--- src/rtl/benes_net_module.sv ---
// 8x8 Benes permutation network for 4-bit words: five stages of 2x2 switches,
// purely combinational routing followed by a single output register.
module benes_net_module (
  input  logic       clk,
  input  logic       rst,
  input  logic [3:0] i_port     [8],
  input  logic [3:0] switch_set [5],
  output logic [3:0] o_port     [8]
);

  // Destination line after the wiring that follows stage s, for source line j.
  // The 4-line shuffle and unshuffle on a 2-bit local index are the same bit swap.
  function automatic logic [2:0] f_dest(input logic [2:0] s, input logic [2:0] j);
    case (s)
      3'd0:       f_dest = {j[0], j[2:1]};
      3'd1, 3'd2: f_dest = {j[2], j[0], j[1]};
      default:    f_dest = {j[1:0], j[2]};
    endcase
  endfunction

  logic [3:0] w_route [8];
  logic [3:0] r_port  [8];

  always_comb begin
    logic [3:0] v [8];
    logic [3:0] t [8];
    for (int j = 0; j < 8; j++) begin
      v[j]       = i_port[j];
      t[j]       = 4'h0;
      w_route[j] = 4'h0;
    end
    for (int s = 0; s < 5; s++) begin
      for (int k = 0; k < 4; k++) begin
        t[2*k]   = switch_set[s][k] ? v[2*k+1] : v[2*k];
        t[2*k+1] = switch_set[s][k] ? v[2*k]   : v[2*k+1];
      end
      for (int j = 0; j < 8; j++) begin
        if (s < 4) v[f_dest(3'(s), 3'(j))] = t[j];
        else       v[j] = t[j];
      end
    end
    for (int j = 0; j < 8; j++) begin
      w_route[j] = v[j];
    end
  end

  for (genvar gi = 0; gi < 8; gi++) begin : g_out
    always_ff @(posedge clk) begin
      if (rst) r_port[gi] <= 4'h0;
      else     r_port[gi] <= w_route[gi];
    end
    assign o_port[gi] = r_port[gi];
  end

endmodule

--- config.mk ---
export PLATFORM = ihp-sg13g2
export DESIGN_NAME = benes_net_module
export DESIGN_NICKNAME = d
export VERILOG_FILES = /design/src/rtl/benes_net_module.sv
export SDC_FILE = /design/constraint.sdc
export NUM_CORES = 1
export LEC_CHECK = 0
export BUFFER_PORTS_ARGS = -buffer_cell sg13g2_buf_4
export CORE_MARGIN = 20
export CORE_UTILIZATION = 51
export DETAILED_ROUTE_END_ITERATION = 8
export PLACE_DENSITY = 0.76
export SETUP_SLACK_MARGIN = 0.4
export SYNTH_ARGS = -nofsm -noshare
export SYNTH_HDL_FRONTEND = slang
export SYNTH_SLANG_ARGS = --single-unit
--- constraint.sdc ---
create_clock -name clk -period 1.05 [get_ports clk]
set_input_delay 0.0525 -clock clk [delete_from_list [all_inputs] [get_ports clk]]
set_output_delay 0.0525 -clock clk [all_outputs]
set_load 0.1 [all_outputs]
Yosys cells after proc, flatten, opt, wreduce, memory -nomap -nowiden
Memories as Yosys holds them, arrays and structs flattened.
Cells that the tools add are included.
- memories kept: 1
- register bits after elaboration: 0
- RAM bits: 32
- bitwise logic cells: 8
- mux-type cells: 51
- memories (name ; depth ; bits a word ; read ports ; clocked after Yosys merged registers in ; write ports ; RTL line ; text):
    r_port ; 8 ; 4 ; 8 ; 0 ; 8 ; 22 ; logic [3:0] r_port [8];
- operator list (kind ; count):
    4-bit two-way mux ; 48
    1-bit bitwise OR ; 8
    1-bit two-way mux ; 3

Depth between registers and ports, before layout
Gate-level depths: netlist of run 1.
- depth in word-level cells: 6
- mapped depth: 6
- mapped depth without buffers: 4

Worst setup path before layout of run 1
OpenSTA, ideal clock, no wires.
- path type: in2reg
- start: input switch_set[18] (netlist bit)
- end: memory r_port[0][0]
- arrival: 0.752 ns
- path slack: 0.179 ns
- setup time: 0.119 ns
- stages on the path: 6
- cells stage by stage: buf_16 > mux2_2 > buf_8 > a221oi_1 > a221oi_1 > a21o_1
- RTL lines (element ; RTL line ; text):
    start: declaration ; 7 ; input logic [3:0] switch_set [5],
    end: declaration ; 22 ;

==> results of run 1 <==
-- repair_timing --
| item | in CTS | in global routing |
|---|---|---|
| setup buffers | 7 | 8 |
| setup endpoints to repair | 33 | 62 |
| pin swaps | 34 | 32 |
| resized for setup | 20 | 38 |
| endpoints found under the hold margin | 0 | 0 |
-- stage by stage --
step | instance area [µm²] | utilization (%) | setup WS [ps] | setup TNS [ps] | power [µW]
6_report | 7390 | 67.3 | 222 | 0 | 4030
5_1_grt | 7390 | 67.3 | 208 | 0 | 4180
4_1_cts | 7010 | 63.9 | 279 | 0 | 3880
3_5_place_dp | 6700 | 61.1 | -42.5 | -170 | 3230
3_3_place_gp | 6700 | 61.1 | -3.26 | -4.15 | 3210
2_1_floorplan | 6140 | - | 181 | 0 | 2900
-- metal layers --
metal   GRT usage, %  vias up  wire length, µm
Metal5             0        -              105
Metal1             -     1693                -
Metal3          16.2      255             7210
Metal4         0.257       14             1300
Metal2          24.3     1749             7540
-- final cells by class --
class                           count  share of cell area, %
Inverter                            4                  0.344
Tie cell                           32                   3.14
Sequential cell                    32                   21.2
Multi-Input combinational cell    264                   47.4
Clock buffer                        9                   1.77
Timing Repair Buffer              115                   26.1
-- critical path, delay by kind of cell --
kind	cells	cell delay, ps
compound gates	3	440
buf+inv	3	240
mux	1	220
-- kinds of logic (layout without fill, tap and decap cells) --
logic type / count (synthesis) / in the layout / share of synthesized area (%)
AO/OA/AOI/OAI: 192 / 192 / 42.2
multiplexers: 32 / 32 / 10.2
flip-flops: 32 / 32 / 26.5
buffers and inverters: 53 / 128 / 14.8
other: 1 / 32 / 0.123
AND/OR/NAND/NOR: 40 / 40 / 6.14
-- power by group through the flow --
stage / logic, µW / clock network [µW] / registers, µW
5_1_grt: 1660 / 674 / 1840
4_1_cts: 1440 / 623 / 1820
2_1_floorplan: 662 / 0 / 2240
6_report: 1580 / 607 / 1840
3_3_place_gp: 1380 / 0 / 1830
3_5_place_dp: 1400 / 0 / 1830
-- synth_stat cells --
library cell and instances:
a221oi_1 96, a22oi_1 64, a21o_1 32, dfrbpq_1 32
buf_4 19, mux2_1 18, buf_8 16, nor2b_1 16
mux2_2 14, buf_2 10, and2_1 8, nor2_1 6
nor2_2 6, nand2b_1 4, buf_1 2, buf_16 2
inv_1 2, inv_2 2, tiehi 1
-- how the worst max path moves through the flow --
stage,from,to,cells past startpoint
after floorplan,switch_set[18],r_port[0][0]$_SDFF_PP0_,6
after global placement,switch_set[18],r_port[0][7]$_SDFF_PP0_,5
after detailed placement,switch_set[18],r_port[1][14]$_SDFF_PP0_,5
after CTS,switch_set[18],r_port[1][5]$_SDFF_PP0_,5
after global routing,switch_set[18],r_port[0][8]$_SDFF_PP0_,7
final,switch_set[18],r_port[0][0]$_SDFF_PP0_,7
==> flow_summary.toml, run 1 <==
[power_and_ir_drop]
powerDensity_nw_per_um2 = 545
power.switching_uw = 1290
p_seq_share_pct = 45.6
p_clk_share_pct = 15.1
p_sw_share_pct = 32.1
ir_drop_mv = 5.80
combinationalPowerShare_pct = 39.3
p_leak_uw = 0.287
p_int_uw = 2730

[setup_path]
worstSetupPathType = "in2reg"
cp.required_ps = 1160
endpoint_kind = "flop"
cp_cell_sequence = "buf_16 -> buf_1 -> mux2_2 -> buf_4 -> a221oi_1 -> a221oi_1 -> a21o_1"
cp_slowest_cell = "mux2_2"
crit_path_max_fanout = 8
crit_top_cell = "a221oi_1"
arrival_ps = 940
critPathLaunchType = "input pin"
critPathMaxStageDelay_ps = 220

[synth]
synth-seq-cells = 32
synthCells = 350
yosys.area.top_type = "dfrbpq_1"
ys_warn_count = 1
ys_seq_area_share_pct = 26.5
netlist.area_leader.share_pct = 26.5
netlist_area_um2 = 5910
yosys-top-cells-area = "dfrbpq_1 27%, a221oi_1 24%, a22oi_1 12%"
synth_area_per_cell_um2 = 16.9
yosysUniqueCellTypes = 19

[cts]
cts_buffers = 9
clockBufferDepth = 2
clkSlewWorstSetupHoldPaths_ps = 40
cts_sinks = 32
holdBufCountCts = 0
cts_tree = "done"
htree_levels = 3
cts_root_buf = "buf_4"

[sta]
rsz0062_at_grt = "true"
period_share_pct = 78.9
worstMarginPinSlew_ps = 372
max_slew_margin_pct = 85.2
hold_viol_final = 0
finalHoldWorstSlack_ps = 105
setup_violations = 0
fin_crit_ps = 828
slew_violations = 0
drv_fanout = 0
fmaxAchievable_mhz = 1210

[place]
place.gp.congestion = 0.533
port_buffers = 85
dpl.hpwl_mm = 13.1
dpl.cell_count = 432

[route]
vias = 3711
routed_wl_mm = 16.2
route.detailed.drc = 0
ant_nets = 0
wl_per_cell_um = 35.4
drtIter0Drc = 509
vias_per_cell = 8.14
first_pass_iters = 5

[run]
maxCapViolCount = 0

[layout]
syn_to_final_growth_pct = 24.9
final_cell_mix = "96 x a221oi_1, 67 x buf_4, 64 x a22oi_1"
final_common_cell = "a221oi_1"
stdcell_count = 456
largest_reg_flops = 32
n_antenna_cell = 0
reg.largest.list = "r_port: 32 flops"
max_flop_register = "r_port"
regArea_um2 = 1570
nFillCells = 547
multiInputGateArea_um2 = 3500
nNetsFinal = 512
drive_gt1_share_pct = 32.7

[global_route]
grt_overflow = 0
grt_antenna_before_repair = 0
grt_start_max_net_pins = 9
grt_pass1_vias = 3441
grt_util_all_layers_pct = 9.94
grt_pass1_wl_mm = 24.0

[floorplanning]
row_count = 27
coreArea_um2 = 11000
dieArea_um2 = 21800
tapCellCount = 0
ios = 86
fp.dieH_um = 148
die_w_um = 148
initial_core_util_pct = 53.9

[worst_hold_path]
hold_path.class = "in2reg"
hold_end = "r_port[1][6]$_SDFF_PP0_"
holdPathStages = 3
min-delay-start = "switch_set[2]"

[status]
status = "finished clean"
Note: power is estimated with default switching activity, not from simulation.
==> run 2, diff against run 1 <==
==> constraint.sdc (replaced) <==
create_clock -name clk -period 0.8 [get_ports clk]
set_input_delay 0.04 -clock clk [delete_from_list [all_inputs] [get_ports clk]]
set_output_delay 0.04 -clock clk [all_outputs]
set_load 0.1 [all_outputs]
==> run 2 against run 1 <==
Net effect:
- the run now ends with negative setup slack unresolved
- sequential power rose by 37%
- non-clock buffer count rose by 13
- worst hold slack improved by 6.6 ps
- critical path depth fell by 1
- largest cell class unchanged
==> flow_summary.toml, run 2 (same netlist as run 1, synthesis figures left out) <==
[global_route]
grt_pass1_wl_mm = 24.3
grt_pass1_vias = 3508
grt_start_max_net_pins = 9
grt_util_all_layers_pct = 10.0
grt_antenna_before_repair = 0
grt_overflow = 0

[power_and_ir_drop]
p_sw_share_pct = 31.0
powerDensity_nw_per_um2 = 690
power.switching_uw = 1790
ir_drop_mv = 13.0
p_seq_share_pct = 43.7
p_clk_share_pct = 14.6
p_leak_uw = 0.266
combinationalPowerShare_pct = 41.7
p_int_uw = 3970
finalPower_uw = 5760

[setup_path]
endpoint_kind = "flop"
worst-path-buf-inv = 2
crit_family = "compound AO/OA/AOI/OAI gates"
worstSetupPathType = "in2reg"
crit_top_cell = "a221oi_1"
arrival_ps = 910
worst-path-stages = 6
crit_path_max_fanout = 8
critPathMaxStageDelay_ps = 250
critPathLaunchType = "input pin"
cp.required_ps = 910
cp_slowest_cell = "mux2_2"
cp_cell_sequence = "buf_16 -> buf_1 -> mux2_2 -> a221oi_1 -> a221oi_1 -> a21o_1"

[floorplanning]
dieArea_um2 = 21800
ios = 86
tapCellCount = 0
die_w_um = 148
coreArea_um2 = 11000
initial_core_util_pct = 53.9
fp.dieH_um = 148
row_count = 27

[status]
violations = "negative setup slack"
status = "finished, violations left"

[run]
maxCapViolCount = 0

[cts]
htree_levels = 3
cts_sinks = 32
clkSlewWorstSetupHoldPaths_ps = 40
clockBufferDepth = 2
holdBufCountCts = 0
cts_root_buf = "buf_4"
cts_buffers = 9
cts_tree = "done"

[route]
drtIter0Drc = 670
vias = 3855
first_pass_iters = 5
vias_per_cell = 8.18
wl_per_cell_um = 36.5
wl_metal2_mm = 7.78
ant_nets = 0
dr_wl_metal4_mm = 1.66
metal3_length_mm = 7.48
route.detailed.drc = 0
routed_wl_mm = 17.2

[layout]
nNetsFinal = 525
largest_reg_flops = 32
drive_gt1_share_pct = 41.8
n_antenna_cell = 0
syn_to_final_growth_pct = 41.2
final_cell_mix = "96 x a221oi_1, 64 x a22oi_1, 61 x buf_4"
max_flop_register = "r_port"
final_common_cell = "a221oi_1"
reg.largest.list = "r_port: 32 flops"
fin_util_pct = 76.1

[sta]
slew_violations = 0
period_share_pct = 101
hold_viol_final = 0
fin_crit_ps = 805
drv_fanout = 0
rsz0062_at_grt = "true"
worstMarginPinSlew_ps = 266
post-route-worst-setup-slack_ps = -5.20
finalHoldWorstSlack_ps = 112
max_slew_margin_pct = 89.4
setup_violations = 1
fmaxAchievable_mhz = 1240

[place]
place.gp.congestion = 0.538
dpl.hpwl_mm = 12.9
dp_slack_ps = -274
port_buffers = 85

[worst_hold_path]
hold_path.class = "in2reg"
min-delay-start = "switch_set[2]"
hold_end = "r_port[1][6]$_SDFF_PP0_"
holdPathStages = 3
-- run 2: changes by cell type in the layout (fill, tap and decap cells not counted), sizes merged --
cell	previous run	this run
buf	124	139
-- run 2: metrics by stage --
stage          instance area [µm²]  setup TNS [ps]  instances
6_report                      8350           -5.20        471
5_1_grt                       8350           -57.9        471
4_1_cts                       7670               0        461
3_5_place_dp                  6880           -7310        445
3_3_place_gp                  6880           -6380        445
2_1_floorplan                 6190           -1340        381
-- run 2: worst max-delay path by stage --
stage	slack, ps	startpoint	endpoint
global placement	-240	switch_set[18]	r_port[1][5]$_SDFF_PP0_
global route	-30	switch_set[18]	r_port[1][5]$_SDFF_PP0_
CTS	30	switch_set[18]	r_port[1][5]$_SDFF_PP0_
finish	-5	switch_set[18]	r_port[0][1]$_SDFF_PP0_
floorplan	-60	switch_set[18]	r_port[0][0]$_SDFF_PP0_
detailed placement	-270	switch_set[18]	r_port[1][5]$_SDFF_PP0_
-- run 2: repair_timing --
item,CTS,global route
pin swaps,47,30
resized for setup,75,35
endpoints found under the setup margin,64,64
endpoints found under the hold margin,0,0
setup buffers,5,10
-- run 2: layout make-up --
| type | instances | area (µm²) |
|---|---|---|
| Tie cell | 32 | 232 |
| Fill cell | 432 | 2620 |
| Inverter | 4 | 25.4 |
| Multi-Input combinational cell | 264 | 3530 |
| Sequential cell | 32 | 1630 |
| Timing Repair Buffer | 128 | 2790 |
| Clock buffer | 11 | 145 |
-- run 2: metal layers --
layer | track usage, % | part of all wire (%) | up-vias
Metal5 | 0.262 | 1.6 | -
Metal4 | 0.214 | 9.6 | 28
Metal3 | 16.1 | 44 | 329
Metal2 | 24.6 | 45 | 1775
Metal1 | - | - | 1723
-- run 2: power by group through the flow --
stage               clock network, µW  registers (µW)  logic, µW
CTS                               849            2470       2100
global route                      921            2520       2500
detailed placement                  0            2450       1850
floorplan                           0            2990        869
finish                            842            2520       2400
global placement                    0            2450       1820
==> run 3, diff against run 2 <==
--- a/config.mk
+++ b/config.mk
@@ -10,7 +10,6 @@
 export CORE_UTILIZATION = 51
 export DETAILED_ROUTE_END_ITERATION = 8
 export PLACE_DENSITY = 0.76
-export SETUP_SLACK_MARGIN = 0.4
 export SYNTH_ARGS = -nofsm -noshare
 export SYNTH_HDL_FRONTEND = slang
 export SYNTH_SLANG_ARGS = --single-unit
==> run 3 against run 2 <==
Net effect:
- the flow now finishes without violations
- clock power is 5.6% lower
- first-iteration DRC count decreased by 39%
- setup slack gained 5.3 ps
- fmax rose by 0.66%
- largest cell class unchanged
- via count shrank 4.2%
- largest power group unchanged
- die area is the same
- flip-flop and latch count did not move
- worst hold slack lost 17 ps
- combinational power shrank 18%
- highest routed layer unchanged
- count of clock-buffer cells in the layout is 2 lower
==> flow_summary.toml, run 3 (same netlist as run 1, synthesis figures left out) <==
[status]
status = "finished clean"

[route]
routed_wl_mm = 15.9
wl_per_cell_um = 33.9
first_pass_iters = 6
drtIter0Drc = 410
vias_per_cell = 7.86
vias = 3692
route.detailed.drc = 0
ant_nets = 0

[run]
maxCapViolCount = 0

[cts]
cts_buffers = 9
cts_tree = "done"
htree_levels = 3
cts_root_buf = "buf_4"
cts_sinks = 32
clkSlewWorstSetupHoldPaths_ps = 40
clockBufferDepth = 2

[setup_path]
critPathLaunchType = "input pin"
crit_path_max_fanout = 8
worstSetupPathType = "in2reg"
arrival_ps = 910
cp.required_ps = 910
setup.worst_path.start = "switch_set[18]"
endpoint_kind = "flop"

[sta]
max_slew_margin_pct = 90.5
slew_violations = 0
fin_crit_ps = 800
tns_ps = 0
setup_violations = 0
worstMarginPinSlew_ps = 237
finalHoldWorstSlack_ps = 94.9
drv_fanout = 0
fmaxAchievable_mhz = 1250
period_share_pct = 100
hold_viol_final = 0

[place]
port_buffers = 85
place.gp.congestion = 0.535
dpl.hpwl_mm = 12.8

[layout]
reg.largest.list = "r_port: 32 flops"
drive_gt1_share_pct = 31.7
final_cell_mix = "96 x a221oi_1, 96 x buf_4, 64 x a22oi_1"
max_flop_register = "r_port"
nFillCells = 559
nNetsFinal = 526
syn_to_final_growth_pct = 23.0
n_antenna_cell = 0
largest_reg_flops = 32

[worst_hold_path]
hold_path.class = "in2reg"
min-delay-start = "switch_set[1]"
holdPathStages = 3

[global_route]
grt_util_all_layers_pct = 9.62
grt_antenna_before_repair = 0
grt_pass1_wl_mm = 23.3
grt_overflow = 0
grt_pass1_vias = 3426
grt_start_max_net_pins = 9

[floorplanning]
fp.dieH_um = 148
ios = 86
die_w_um = 148
tapCellCount = 0
coreArea_um2 = 11000
dieArea_um2 = 21800
row_count = 27
initial_core_util_pct = 53.9

[power_and_ir_drop]
powerDensity_nw_per_um2 = 707
p_leak_uw = 0.286
ir_drop_mv = 13.4
[run 3: changes by cell type in the layout (fill, tap and decap cells not counted), moves of 32 or more]
cell	change
buf_4	+35
buf_16	-34
dfrbpq_1	+32
dfrbpq_2	-32
[run 3: where the power goes]
| group | switching [µW] | internal (µW) |
|---|---|---|
| registers | 28.9 | 2350 |
| clock network | 384 | 411 |
| logic | 1260 | 708 |
[run 3: layout make-up]
cell class	instances	area, µm²	area share [%]
inverter	4	25.4	0.349
timing repair buffer	129	1830	25.1
tie	32	232	3.19
multi-input combinational	264	3490	48.0
sequential	32	1570	21.5
clock buffer	9	131	1.80
[run 3: per-stage QoR]
| step | total power, µW | setup slack, ps | instances | area (µm²) | utilization [%] |
|---|---|---|---|---|---|
| 5_1_grt | 5330 | -30.7 | 470 | 7280 | 66.3 |
| 2_1_floorplan | 3810 | -56.9 | 381 | 6140 | - |
| 4_1_cts | 5100 | 4.53 | 461 | 7110 | 64.8 |
| 3_3_place_gp | 4250 | -244 | 450 | 6930 | 63.1 |
| 6_report | 5140 | 0.0687 | 470 | 7280 | 66.3 |
| 3_5_place_dp | 4280 | -267 | 450 | 6930 | 63.1 |
[run 3: critical path, stage by stage]
cell	delay (ps)
buf_16	60
mux2_2	220
buf_1	100
a221oi_1	200
a221oi_1	150
a21o_1	140
[run 3: layer usage]
| layer | wire length (µm) | part of all wire [%] | GRT usage, % |
|---|---|---|---|
| Metal2 | 7200 | 45 | 22.8 |
| Metal3 | 7260 | 46 | 16.4 |
| Metal4 | 1260 | 7.9 | 0 |
| Metal5 | 192 | 1.2 | 0 |
[run 3: what timing repair did]
| item | in CTS | in global routing |
|---|---|---|
| setup buffers | 2 | 9 |
| setup endpoints to repair | 9 | 25 |
| gates resized for setup | 7 | 13 |
| pin swaps | 6 | 16 |
| hold buffers | 0 | 0 |
| hold endpoints to repair | 0 | 0 |
[run 3: final timing paths]
path              slack (ps)                      end
setup / recovery        0.07  r_port[1][5]$_SDFF_PP0_
hold / removal            90  r_port[0][9]$_SDFF_PP0_
